`src/rtl/mem_bus_pkg.sv`:
```
// Shared defaults and types for the relay-memory bus sequencer.
package mem_bus_pkg;

  localparam int unsigned ADDR_W_DEF = 16;
  localparam int unsigned DATA_W_DEF = 8;

  typedef enum logic [2:0] {
    IDLE,
    SETUP,
    STROBE,
    HOLD,
    RESP
  } mem_state_t;

  typedef enum logic {
    READ  = 1'b0,
    WRITE = 1'b1
  } mem_op_t;

  function automatic int unsigned max3(input int unsigned a, input int unsigned b,
                                       input int unsigned c);
    int unsigned m;
    m = (a > b) ? a : b;
    return (m > c) ? m : c;
  endfunction

endpackage

```
`src/rtl/phase_timer.sv`:
```
// Loadable down-counter; done_c flags a zero count so the current phase can exit.
module phase_timer #(
  parameter int unsigned CNT_W = 2
) (
  input  logic             clk,
  input  logic             rst_n,
  input  logic             load,
  input  logic [CNT_W-1:0] load_val,
  output logic             done_c
);

  logic [CNT_W-1:0] cnt;

  always_ff @(posedge clk or negedge rst_n) begin
    if (!rst_n) begin
      cnt <= '0;
    end else if (load) begin
      cnt <= load_val;
    end else if (cnt != '0) begin
      cnt <= cnt - CNT_W'(1);
    end
  end

  assign done_c = (cnt == '0);

endmodule

```
`src/rtl/mem_access_seq.sv`:
```
// Bus-master sequencer: runs setup/strobe/hold timed read and write cycles
// against the relay memory and reports each completion with a response pulse.
module mem_access_seq
  import mem_bus_pkg::*;
#(
  parameter int unsigned ADDR_W     = ADDR_W_DEF,
  parameter int unsigned DATA_W     = DATA_W_DEF,
  parameter int unsigned SETUP_CYC  = 1,
  parameter int unsigned STROBE_CYC = 2,
  parameter int unsigned HOLD_CYC   = 1
) (
  input  logic              clk,
  input  logic              rst_n,
  input  logic              req_valid,
  output logic              req_ready,
  input  logic              req_write,
  input  logic [ADDR_W-1:0] req_addr,
  input  logic [DATA_W-1:0] req_wdata,
  output logic              rsp_valid,
  output logic [DATA_W-1:0] rsp_rdata,
  output logic [ADDR_W-1:0] addr_bus,
  output logic [DATA_W-1:0] data_out,
  output logic              data_oe,
  input  logic [DATA_W-1:0] data_in,
  output logic              mem_read,
  output logic              mem_write,
  output logic              busy
);

  localparam int unsigned MAX_CYC = max3(SETUP_CYC, STROBE_CYC, HOLD_CYC);
  localparam int unsigned CNT_W   = $clog2(MAX_CYC + 1);

  mem_state_t        state, next_state;
  mem_op_t           op_q, op_nx;
  logic [ADDR_W-1:0] addr_q, addr_nx;
  logic [DATA_W-1:0] wdata_q, wdata_nx;
  logic [DATA_W-1:0] rdata_q;
  logic              accept_c;
  logic              active_nx;
  logic              tmr_load;
  logic [CNT_W-1:0]  tmr_val;
  logic              tmr_done;

  phase_timer #(
    .CNT_W(CNT_W)
  ) u_phase_timer (
    .clk     (clk),
    .rst_n   (rst_n),
    .load    (tmr_load),
    .load_val(tmr_val),
    .done_c  (tmr_done)
  );

  // State register
  always_ff @(posedge clk or negedge rst_n) begin
    if (!rst_n) begin
      state <= IDLE;
    end else begin
      state <= next_state;
    end
  end

  // Next state, phase-timer reload and next request payload
  always_comb begin
    next_state = state;
    tmr_load   = 1'b0;
    tmr_val    = '0;
    accept_c   = req_valid && req_ready;
    op_nx      = op_q;
    addr_nx    = addr_q;
    wdata_nx   = wdata_q;
    active_nx  = 1'b0;
    case (state)
      IDLE: begin
        if (accept_c) begin
          next_state = SETUP;
          tmr_load   = 1'b1;
          tmr_val    = CNT_W'(SETUP_CYC - 1);
          op_nx      = mem_op_t'(req_write);
          addr_nx    = req_addr;
          wdata_nx   = req_wdata;
        end
      end
      SETUP: begin
        if (tmr_done) begin
          next_state = STROBE;
          tmr_load   = 1'b1;
          tmr_val    = CNT_W'(STROBE_CYC - 1);
        end
      end
      STROBE: begin
        if (tmr_done) begin
          next_state = HOLD;
          tmr_load   = 1'b1;
          tmr_val    = CNT_W'(HOLD_CYC - 1);
        end
      end
      HOLD: begin
        if (tmr_done) begin
          next_state = RESP;
        end
      end
      RESP: begin
        next_state = IDLE;
      end
      default: begin
        next_state = IDLE;
      end
    endcase
    active_nx = (next_state == SETUP) || (next_state == STROBE) || (next_state == HOLD);
  end

  // Request latch and read capture on the last strobe cycle
  always_ff @(posedge clk or negedge rst_n) begin
    if (!rst_n) begin
      op_q    <= READ;
      addr_q  <= '0;
      wdata_q <= '0;
      rdata_q <= '0;
    end else begin
      op_q    <= op_nx;
      addr_q  <= addr_nx;
      wdata_q <= wdata_nx;
      if ((state == STROBE) && tmr_done && (op_q == READ)) begin
        rdata_q <= data_in;
      end
    end
  end

  // Outputs registered from the next state so they line up with the state itself
  always_ff @(posedge clk or negedge rst_n) begin
    if (!rst_n) begin
      addr_bus  <= '0;
      data_out  <= '0;
      data_oe   <= 1'b0;
      mem_read  <= 1'b0;
      mem_write <= 1'b0;
      rsp_valid <= 1'b0;
      rsp_rdata <= '0;
      busy      <= 1'b0;
      req_ready <= 1'b1;
    end else begin
      addr_bus  <= active_nx ? addr_nx : '0;
      data_oe   <= active_nx && (op_nx == WRITE);
      data_out  <= (active_nx && (op_nx == WRITE)) ? wdata_nx : '0;
      mem_read  <= (next_state == STROBE) && (op_nx == READ);
      mem_write <= (next_state == STROBE) && (op_nx == WRITE);
      rsp_valid <= (next_state == RESP);
      busy      <= (next_state != IDLE);
      req_ready <= (next_state == IDLE);
      if ((state == HOLD) && (next_state == RESP)) begin
        rsp_rdata <= (op_q == WRITE) ? '0 : rdata_q;
      end
    end
  end

endmodule
```
`config.mk`:
```
export PLATFORM = ihp-sg13g2
export DESIGN_NAME = mem_access_seq
export DESIGN_NICKNAME = d
export VERILOG_FILES = /design/src/rtl/mem_bus_pkg.sv /design/src/rtl/phase_timer.sv /design/src/rtl/mem_access_seq.sv
export SDC_FILE = /design/constraint.sdc
export NUM_CORES = 1
export LEC_CHECK = 0
export BUFFER_PORTS_ARGS = -buffer_cell sg13g2_buf_2
export CAP_MARGIN = 20
export CORE_MARGIN = 17
export CORE_UTILIZATION = 35
export CTS_CLUSTER_SIZE = 8
export DETAILED_ROUTE_END_ITERATION = 8
export SLEW_MARGIN = 20
export SYNTH_ARGS = -nofsm -noshare
export SYNTH_HDL_FRONTEND = slang
export SYNTH_SLANG_ARGS = --single-unit
```
`constraint.sdc`:
```
create_clock -name clk -period 1 [get_ports clk]
set_input_delay 0.2 -clock clk [delete_from_list [all_inputs] [get_ports clk]]
set_output_delay 0.2 -clock clk [all_outputs]
set_load 0.005 [all_outputs]
```
==> reports/results.tsv, run 1 <==
stage	metric	value	unit
route	Metal3 routed wirelength	4160	um
layout	Area growth syn-to-layout	31.4	%
route	via count	2082	
timing	PnR worst setup slack	-0.00295	ns
power_and_ir_drop	Leak	540	nW
clock_tree	CTS Buf Count	17	
clock_tree	buffers from clock root to sink, at most	2	
synthesis	Post-Synthesis Cells	246	
setup_path	CP Class	reg -> reg	
power_and_ir_drop	Peak VDD IR	24.0	mV
timing	Slew HR	91.1	%
timing	Final setup viols	1	
grt	vias in the first global route	2243	
power_and_ir_drop	PwrDens	1540	nW/um^2
synthesis	post-synthesis sequential area ratio	68.9	%
timing	number of hold violations in the final report	0	
route	DRC viols	0	
route	1st-pass router iterations	4	
synthesis	FF+latch count, synth	75	
worst_hold_path	worst hold start	req_wdata[5]	
grt	gr usage total	5.53	%
floorplanning	Die W	157	um
layout	# diodes	0	
grt	first-pass GRT wire length	14800	um
floorplanning	die area	24800	um^2
timing	max-slew violations	0	
status	outcome	finished with violations	
layout	share of cells above drive strength 1	33.2	%
clock_tree	H-tree depth	4	
flow_run	max cap viols	0	
synthesis	net count after synthesis	282	
grt	initial antenna violation count	0	
timing	Final period util	100	%
placed_design	I/O Buffers	73	
synthesis	yosys warns	1	
floorplanning	row cnt	32	
floorplanning	TAP cells	0	
route	routed wl Metal4	66	um
worst_hold_path	hold endpoint	wdata_q[5]	
setup_path	CP required	1.21	ns
setup_path	CP max FO	7	
placed_design	GPL Wtd Cong	0.506	
worst_hold_path	HP Class	in -> reg	
timing	hold slack	0.0352	ns
setup_path	crit end category	register	
setup_path	RR Startpoint	state[0]	
grt	largest net degree at the start of global routing	17	
timing	RSZ-0062 raised after global routing	yes	
placed_design	post-DP HPWL	7240	um
status	violated checks	max-fanout violations, negative setup slack	
clock_tree	Root Buffer	buf_4	
clock_tree	Reg clk slew, reported paths	0.03	ns
route	Antenna Nets Post-Route	0	
timing	Slew @ Worst Pin	0.224	ns
route	routed len/inst	25.8	um
layout	nets	409	
setup_path	r2r endpoint	data_out[0]	
timing	final critical-path required period	1.00	ns
floorplanning	die height	157	um
synthesis	synthesized area per cell	21.7	um^2
clock_tree	worst skew pair latency	0.33	ns
layout	area of the multi-input gates	1470	um^2
route	DR iter-0 viols	71	
timing	Max Clock Freq	997	MHz
floorplanning	IO Count	74	
clock_tree	CTS tree	built	
floorplanning	Initial Util	35.9	%
route	Vias/cell	5.54	
grt	total gr overflow	0	
route	final wirelength	9720	um
synthesis	post-synthesis cell type count	23	
setup_path	Worst EP arrival	1.21	ns
worst_hold_path	Hold Crit Depth	3	
setup_path	worst reg2reg path depth	7	
synthesis	Syn Std Cell Area	5330	um^2
timing	max-fanout violation count	1	
layout	Fill cells	877	
layout	register area	3680	um^2
power_and_ir_drop	Tot Pwr	10.8	mW
layout	Util after Layout	47.1	%
clock_tree	clk sink count	75	
setup_path	Startpoint Class	register	
setup_path	reg2reg setup slack	-0.003	ns
route	uppermost layer routed	Metal4	
timing	clock skew	0.00649	ns
route	DRT Metal2 WL	5500	um
floorplanning	Core ar.	14900	um^2
cell usage in the layout (no fill, tap or decap):
cell type      instances
buf_16                 3
buf_4                  7
buf_2                 83
and2_1                16
nand2b_1               1
o21ai_1               27
dfrbpq_2               3
nand4_1                2
a21o_1                33
buf_1                 21
a21oi_1                4
nand3b_1               1
mux2_1                 8
buf_8                 25
nor4_2                 2
nand2_1               25
and3_2                 1
inv_1                 19
nor2b_1                2
nand3_1               10
nor2_2                 1
nor3_1                 4
nor2_1                 3
dfrbpq_1              72
or2_1                  1
dlygate4sd3_1          1
and3_1                 1
cell families (layout without fill, tap and decap cells):
family	Yosys count	after routing	synth area share (%)
simple gates	70	70	11.5
flops	75	75	68.9
buf+inv	29	159	3.68
compound gates	64	64	13.1
mux	8	8	2.72
power by group:
part	switching, mW	internal (mW)
logic	1.12	1.48
registers	0.319	5.84
clock network	0.778	1.22
total	2.21	8.54
cell type report:
class	instances	share of cell area, %
clock buffer	17	5.60
clock inverter	5	0.389
inverter	14	1.09
multi-input combinational	142	21.0
sequential	75	52.5
timing repair buffer	123	19.4
critical path: stages (launching register included):
cell      delay (ns)
dfrbpq_2        0.20
nand2b_1        0.12
nor4_2          0.13
buf_2           0.12
buf_8           0.10
buf_16          0.08
nand3_1         0.08
o21ai_1         0.05
per-layer routing:
metal | up-vias | GRT usage (%)
Metal5 | - | 0
Metal4 | 0 | 0
Metal3 | 21 | 8.77
Metal2 | 912 | 13.9
Metal1 | 1149 | -
worst max path at each step:
stage | startpoint | end | slack (ns) | depth (start not counted)
finish | state[0] | data_out[0] | -0.003 | 7
global route | state[0] | data_out[0] | -0.08 | 7
CTS | state[0] | addr_bus[6] | -0.001 | 6
detailed placement | state[0] | addr_bus[10] | -0.02 | 5
global placement | state[0] | addr_bus[6] | -0.04 | 5
floorplan | state[0] | addr_q[14] | -0.003 | 6
through the flow:
step                      instances  area (um^2)  worst slack (ns)   TNS, ns
after CTS                       366         6780          -0.00105  -0.00105
after global routing            376         7000           -0.0799     -2.62
after global placement          344         6340           -0.0413    -0.427
after detailed placement        344         6340           -0.0190    -0.176
final                           376         7000          -0.00295  -0.00295
after floorplan                 246         5350          -0.00343  -0.00683
sequential cells by signal (all words and copies together) (netlist names), 2 cells and up:
register,cells
rdata_q,8
rsp_rdata,8
addr_q,16
addr_bus,16
data_out,8
u_phase_timer.cnt,2
wdata_q,8
state,2
repair_timing:
| action | in CTS | in global routing |
|---|---|---|
| setup buffers | 0 | 9 |
| pin swaps | 0 | 19 |
| hold buffers | 0 | 1 |
| setup endpoints to repair | 37 | 50 |
| endpoints found under the hold margin | 0 | 1 |
| cloned | 0 | 0 |
| resized for setup | 4 | 17 |
cells in the mapped netlist:
master	instances	area [um^2]
nand3b_1	1	12.7
a21o_1	33	419
nor4_2	1	21.8
nand4_1	2	21.8
and2_1	16	145
dfrbpq_1	75	3670
nor4_1	1	10.9
nor2_1	3	21.8
nor2b_1	2	18.1
nand2_1	25	181
or2_1	1	9.07
buf_2	2	18.1
a21oi_1	4	36.3
nor2_2	1	10.9
nand2b_1	1	9.07
mux2_1	8	145
nor3_1	4	36.3
buf_1	12	87.1
o21ai_1	27	245
and3_1	2	25.4
inv_1	14	76.2
buf_4	1	14.5
nand3_1	10	90.7
Power figures use the tool's default switching activity.
==> run 2: changes to the inputs <==
==> constraint.sdc (replaced) <==
create_clock -name clk -period 1.1 [get_ports clk]
set_input_delay 0.22 -clock clk [delete_from_list [all_inputs] [get_ports clk]]
set_output_delay 0.22 -clock clk [all_outputs]
set_load 0.005 [all_outputs]
==> reports/results.tsv, run 2 (same netlist as run 1, synthesis figures left out) <==
stage	metric	value	unit	change
status	outcome	finished with violations		
status	violated checks	max-fanout violations		
setup_path	r2r endpoint	data_out[0]		
power_and_ir_drop	Net Sw Frac	20.8	%	+0.21 points
setup_path	Startpoint Class	register		
timing	max-fanout violation count	1		unchanged
clock_tree	buffers from clock root to sink, at most	2		unchanged
layout	final instance area	6810	um^2	-2.8%
floorplanning	row cnt	32		unchanged
route	final wirelength	9570	um	-1.5%
timing	final critical-path required period	1.03	ns	+0.0276 ns
setup_path	reg2reg setup slack	0.07	ns	+0.07 ns
setup_path	CP Class	reg -> reg		
timing	PnR worst setup slack	0.0695	ns	+0.0724 ns
floorplanning	Core ar.	14900	um^2	unchanged
setup_path	largest stage delay on the critical path	0.20	ns	about the same
grt	vias in the first global route	2294		+2.3%
worst_hold_path	worst hold start	req_wdata[4]		
timing	Max Clock Freq	970	MHz	-2.7%
timing	Slew @ Worst Pin	0.223	ns	-0.000783 ns
layout	# diodes	0		unchanged
route	DRC viols	0		unchanged
setup_path	family with the most delay on the worst path	simple AND/OR/NAND/NOR gates		
grt	gr busiest metal	Metal2		
power_and_ir_drop	combinational share of power	22.5	%	-1.7 points
setup_path	Worst EP arrival	1.23	ns	+0.02 ns
route	via count	2061		-1.0%
floorplanning	IO Count	74		unchanged
setup_path	crit end category	register		
clock_tree	clk sink count	75		unchanged
setup_path	Slowest cell on crit path	nor4_2		
floorplanning	TAP cells	0		unchanged
power_and_ir_drop	P_sw	1.99	mW	-9.9%
layout	Area growth syn-to-layout	27.7	%	
timing	Final period util	93.7	%	-6.6 points
placed_design	placed cell area	6250	um^2	-1.5%
layout	share of cells above drive strength 1	31.3	%	-2.0 points
grt	gr usage total	5.54	%	+0.012 points
power_and_ir_drop	Reg power frac	58.5	%	+1.3 points
route	routed len/inst	25.8	um	-0.20%
placed_design	I/O Buffers	73		unchanged
placed_design	GPL Wtd Cong	0.502		-0.79%
grt	Metal4 Resource Use GR	0.222	%	+0.22 points
placed_design	Setup WS pre-CTS	0.0154	ns	+0.0344 ns
layout	largest registers	addr_bus: 16 flops, addr_q: 16 flops		
grt	initial antenna violation count	0		unchanged
grt	GR Util Metal2	13.8	%	-0.092 points
placed_design	Placed Cells	343		-0.29%
route	DR iter-0 viols	91		+28%
clock_tree	H-tree depth	4		unchanged
setup_path	CP max FO	8		+1
setup_path	worst path cell trace	nand2b_1 -> nor4_2 -> buf_4 -> buf_8 -> nand3_1 -> o21ai_1		
clock_tree	CTS Buf Count	17		unchanged
route	Antenna Nets Post-Route	0		unchanged
power_and_ir_drop	share of power burned in the clock network	19.0	%	+0.4 points
clock_tree	Post-CTS Hold Fix Bufs	0		unchanged
route	Vias/cell	5.56		+0.33%
layout	commonest non-fill, non-tap cells in the layout	buf_2 (81), dfrbpq_1 (74), a21o_1 (33)		
power_and_ir_drop	PwrDens	1410	nW/um^2	-8.3%
grt	largest net degree at the start of global routing	17		unchanged
clock_tree	CTS tree	built		
power_and_ir_drop	Leak	549	nW	+1.6%
flow_run	max cap viols	0		unchanged
grt	total gr overflow	0		unchanged
clock_tree	worst skew pair latency	0.34	ns	about the same
power_and_ir_drop	Int Power	7.60	mW	-11%
route	1st-pass router iterations	4		unchanged
setup_path	worst reg2reg path depth	6		-1
timing	clock skew	0.00538	ns	-0.00111 ns
floorplanning	die height	157	um	unchanged
floorplanning	Die W	157	um	unchanged
layout	final non-filler cell total	371		-1.3%
floorplanning	Initial Util	35.9	%	unchanged
layout	nets	404		-1.2%
floorplanning	die area	24800	um^2	unchanged
timing	max-slew violations	0		unchanged
power_and_ir_drop	Peak VDD IR	12.7	mV	-47%
worst_hold_path	HP Class	in -> reg		
placed_design	post-DP HPWL	7030	um	-2.9%
setup_path	Buf+Inv Stages, Crit Path	2		-1
setup_path	RR Startpoint	state[0]		
grt	GR Util Metal3	8.71	%	-0.057 points
timing	number of hold violations in the final report	0		unchanged
grt	first-pass GRT wire length	14900	um	+1.0%
clock_tree	Root Buffer	buf_4		
clock_tree	Reg clk slew, reported paths	0.03	ns	about the same
worst_hold_path	Hold Crit Depth	3		unchanged
timing	Final setup viols	0		-1
setup_path	CP required	1.30	ns	+0.09 ns
timing	Slew HR	91.1	%	about the same
worst_hold_path	hold endpoint	wdata_q[4]		
layout	most common cell after layout, fill and taps aside	buf_2		
## run 2: worst reg2reg max path, stage by stage, from the launching register on
cell      delay, ns
dfrbpq_2       0.19
nand2b_1       0.11
nor4_2         0.20
buf_4          0.18
buf_8          0.09
nand3_1        0.08
o21ai_1        0.05
## run 2: through the flow
step                utilization (%)  hold slack (ns)  TNS, ns  total power [mW]
floorplan                         -            0.249        0              6.75
global placement               42.1            0.273        0              7.64
detailed placement             42.1            0.276        0              7.70
CTS                            44.9           0.0372        0              9.57
global route                   45.8           0.0286  -0.0105              10.1
finish                         45.8           0.0529        0              9.59
## run 2: area by class of cell
class	instances	area (um^2)
sequential	75	3680
timing repair buffer	118	1160
inverter	14	78.0
fill	864	8060
clock buffer	17	392
multi-input combinational	142	1470
clock inverter	5	27.2
## run 2: layer usage
metal   vias up  wire [um]
Metal5        -          0
Metal4        0        128
Metal3       23       4040
Metal2      899       5410
Metal1     1139          -
## run 2: worst max-delay path by stage
stage,from,endpoint,slack [ns],cells after the start
after floorplan,state[0],op_q,0.08,6
after global placement,state[1],rdata_q[3],0.03,5
after detailed placement,req_valid,wdata_q[2],0.02,7
after CTS,state[0],data_out[0],0.02,6
after global routing,state[0],data_out[0],-0.007,6
final,state[0],data_out[0],0.07,6
## run 2: timing repair
item,4_1_cts,5_1_grt
setup buffers,0,6
setup endpoints to repair,8,52
pin swaps,0,2
gates cloned,0,0
resized for setup,1,17
endpoints found under the hold margin,0,0
## run 2: power groups by stage
| stage | clock network (mW) | registers (mW) | logic, mW |
|---|---|---|---|
| after floorplan | 0 | 5.58 | 1.17 |
| after global placement | 0 | 5.64 | 2.00 |
| after detailed placement | 0 | 5.65 | 2.04 |
| after CTS | 1.87 | 5.62 | 2.07 |
| after global routing | 1.98 | 5.70 | 2.44 |
| final | 1.82 | 5.61 | 2.16 |
==> run 3: changes to the inputs <==
--- a/config.mk
+++ b/config.mk
@@ -5,13 +5,16 @@
 export SDC_FILE = /design/constraint.sdc
 export NUM_CORES = 1
 export LEC_CHECK = 0
+export ABC_CLOCK_PERIOD_IN_PS = 1100
 export BUFFER_PORTS_ARGS = -buffer_cell sg13g2_buf_2
 export CAP_MARGIN = 20
 export CORE_MARGIN = 17
 export CORE_UTILIZATION = 35
 export CTS_CLUSTER_SIZE = 8
 export DETAILED_ROUTE_END_ITERATION = 8
+export GPL_TIMING_DRIVEN = 0
 export SLEW_MARGIN = 20
 export SYNTH_ARGS = -nofsm -noshare
 export SYNTH_HDL_FRONTEND = slang
+export SYNTH_HIERARCHICAL = 1
 export SYNTH_SLANG_ARGS = --single-unit
==> reports/results.tsv, run 3 <==
stage	metric	value	unit	change
power_and_ir_drop	combinational share of power	31.5	%	+9.0 points
synthesis	Post-Synthesis Cells	258		+4.9%
synthesis	post-synthesis sequential area ratio	63.9	%	-5.1 points
placed_design	post-DP HPWL	9140	um	+30%
power_and_ir_drop	Leak	583	nW	+6.3%
grt	total gr overflow	0		unchanged
floorplanning	Initial Util	36.1	%	+0.26 points
timing	max-slew violations	0		unchanged
power_and_ir_drop	Int Power	8.47	mW	+11%
timing	Max Clock Freq	932	MHz	-3.9%
route	final wirelength	12600	um	+31%
synthesis	Synth top cells by count	dfrbpq_1 (75), mux2_1 (36), a21oi_1 (28)		
route	DR iter-0 viols	167		+84%
placed_design	Setup WS pre-CTS	-0.615	ns	-0.630 ns
synthesis	synthesized area per cell	22.3	um^2	+2.9%
timing	hold slack	0.0674	ns	+0.0145 ns
grt	initial antenna violation count	0		unchanged
clock_tree	Post-CTS Hold Fix Bufs	0		unchanged
setup_path	Slowest cell on crit path	dfrbpq_2		
timing	max-fanout violation count	1		unchanged
setup_path	worst reg2reg path depth	6		unchanged
synthesis	Primary FF master, synth	dfrbpq_1		
synthesis	most common cell in the netlist	dfrbpq_1		
route	1st-pass router iterations	4		unchanged
worst_hold_path	Hold Crit Depth	3		unchanged
flow_run	max cap viols	0		unchanged
route	DRC viols	0		unchanged
layout	commonest non-fill, non-tap cells in the layout	buf_2 (84), dfrbpq_1 (72), mux2_1 (36)		
layout	area of the multi-input gates	1870	um^2	+27%
power_and_ir_drop	share of power burned in the clock network	16.4	%	-2.6 points
timing	Slew @ Worst Pin	0.260	ns	+0.0364 ns
clock_tree	clk sink count	75		unchanged
synthesis	net count after synthesis	294		+4.3%
layout	Area growth syn-to-layout	30.7	%	
floorplanning	Core ar.	15900	um^2	+7.2%
setup_path	largest stage delay on the critical path	0.20	ns	about the same
grt	gr usage total	6.55	%	+1.0 points
clock_tree	buffers from clock root to sink, at most	2		unchanged
placed_design	placed cell area	6630	um^2	+6.1%
setup_path	family with the most delay on the worst path	buffers and inverters		
setup_path	Worst EP arrival	1.25	ns	+0.02 ns
layout	# diodes	0		unchanged
setup_path	Startpoint Class	register		
floorplanning	row cnt	33		+3.1%
setup_path	CP Depth	6		unchanged
synthesis	Syn Std Cell Area	5750	um^2	+7.9%
route	Vias/cell	6.17		+11%
layout	most common cell after layout, fill and taps aside	buf_2		
layout	nets	431		+6.7%
clock_tree	Root Buffer	buf_4		
layout	Fill cells	912		+5.6%
synthesis	post-synthesis cell type count	28		+22%
timing	Final setup viols	0		unchanged
setup_path	worst path cell trace	buf_16 -> nor2_2 -> buf_8 -> buf_4 -> nand3_1 -> a221oi_1		
setup_path	CP required	1.28	ns	-0.02 ns
synthesis	Synth top area share	63.9	%	-5.1 points
timing	Slew HR	89.6	%	-1.5 points
timing	final critical-path required period	1.07	ns	+0.0423 ns
synthesis	yosys warns	4		+3
setup_path	CP max FO	8		unchanged
timing	number of hold violations in the final report	0		unchanged
synthesis	post-synth top area cell	dfrbpq_1		
route	routed len/inst	31.5	um	+22%
synthesis	FF+latch count, synth	75		unchanged
floorplanning	die height	162	um	+3.0%
grt	largest net degree at the start of global routing	17		unchanged
layout	final instance area	7520	um^2	+11%
worst_hold_path	HP Class	in -> reg		
power_and_ir_drop	Peak VDD IR	25.7	mV	+100%
route	Antenna Nets Post-Route	0		unchanged
status	outcome	finished with violations		
timing	clock skew	0.00309	ns	-0.00229 ns
timing	Final period util	97.5	%	+3.8 points
status	violated checks	max-fanout violations		
placed_design	GPL Wtd Cong	0.472		-6.0%
clock_tree	CTS tree	built		
floorplanning	TAP cells	0		unchanged
timing	PnR worst setup slack	0.0271	ns	-0.0423 ns
power_and_ir_drop	Reg power frac	52.1	%	-6.4 points
clock_tree	worst skew pair latency	0.33	ns	about the same
timing	setup_tns	0	ns	unchanged
clock_tree	CTS Buf Count	17		unchanged
floorplanning	die area	26300	um^2	+6.2%
grt	vias in the first global route	2599		+13%
placed_design	I/O Buffers	72		-1.4%
grt	first-pass GRT wire length	18900	um	+27%
power_and_ir_drop	PwrDens	1470	nW/um^2	+4.4%
route	via count	2457		+19%
setup_path	CP Class	reg -> reg		
clock_tree	Reg clk slew, reported paths	0.03	ns	about the same
setup_path	crit end category	register		
synthesis	dominant cells by area after synthesis	dfrbpq_1 (64%), mux2_1 (11%), a21oi_1 (4.4%), nand3_1 (4.3%), nand2_1 (2.9%)		
layout	share of cells above drive strength 1	36.2	%	+4.9 points
layout	largest registers	addr_bus: 16 flops, addr_q: 16 flops		
setup_path	Buf+Inv Stages, Crit Path	3		+1
power_and_ir_drop	Net Sw Frac	23.5	%	+2.7 points
power_and_ir_drop	P_sw	2.60	mW	+30%
clock_tree	H-tree depth	4		unchanged
floorplanning	IO Count	74		unchanged
layout	register area	3680	um^2	about the same
floorplanning	Die W	162	um	+3.0%
-- run 3: cell types whose count changed after synthesis, moves of 3 or more --
cell,delta
mux2_1,+28
buf_8,+3
and2_1,-16
nand3_1,+17
mux2_2,+5
o21ai_1,-22
a21o_1,-33
inv_1,-11
nor2b_1,+7
nand4_1,+6
a21oi_1,+24
-- run 3: cell type report --
class	count	share of cell area [%]
tie	1	0.0965
inverter	3	0.217
clock buffer	17	5.21
multi-input combinational	159	24.9
buffer	17	3.28
timing repair buffer	121	17.0
sequential	75	48.9
clock inverter	5	0.362
-- run 3: metal layers --
metal	global-route usage (%)	wire (um)
Metal4	0.0522	253
Metal2	17.0	6980
Metal5	0	0
Metal3	9.94	5320
-- run 3: path summary, 6_finish.rpt --
path | start | end | slack, ns
max | state[0] | mem_write | 0.03
min | req_addr[1] | addr_bus[1] | 0.07
max reg2reg | state[0] | mem_write | 0.03
min reg2reg | addr_q[9] | addr_bus[9] | 0.30
max in group asynchronous | rst_n | addr_bus[6] | 0.29
min in group asynchronous | rst_n | rsp_rdata[7] | 0.21
-- run 3: through the flow --
stage,utilization (%),total power [mW],std cells
2_1_floorplan,-,7.38,258
3_3_place_gp,40.2,8.32,330
3_5_place_dp,41.6,8.59,361
4_1_cts,45.9,10.8,392
5_1_grt,47.2,11.6,398
6_report,47.2,11.1,398
-- run 3: cell families (layout without fill, tap and decap cells) --
logic type,count (synthesis),count (layout),share of synthesized area (%)
muxes,41,41,13.1
buffers and inverters,23,163,4.07
other,1,1,0.126
AOI/OAI and AO/OA,35,35,5.64
DFF,75,75,63.9
xor gates and xnor gates,1,1,0.252
and+or+nand+nor,82,82,13.0
-- run 3: repair_timing --
action                     4_1_cts  5_1_grt
setup endpoints to repair       72       57
pin swaps                        6        7
gates cloned                     0        0
setup buffers                   11        7
gates resized for setup         47       20
-- run 3: worst reg2reg max path: cells and delay by family, from the launching register on --
| family | cells | stage delay [ns] |
|---|---|---|
| compound gates | 1 | 0.19 |
| buf+inv | 3 | 0.28 |
| flops | 1 | 0.20 |
| simple gates | 2 | 0.25 |
-- run 3: power groups by stage --
stage / Combinational (mW) / Clock, mW / Sequential (mW)
finish: 3.49 / 1.81 / 5.76
detailed placement: 2.81 / 0 / 5.78
floorplan: 1.68 / 0 / 5.70
global placement: 2.58 / 0 / 5.75
CTS: 3.23 / 1.85 / 5.75
global route: 3.79 / 1.98 / 5.85
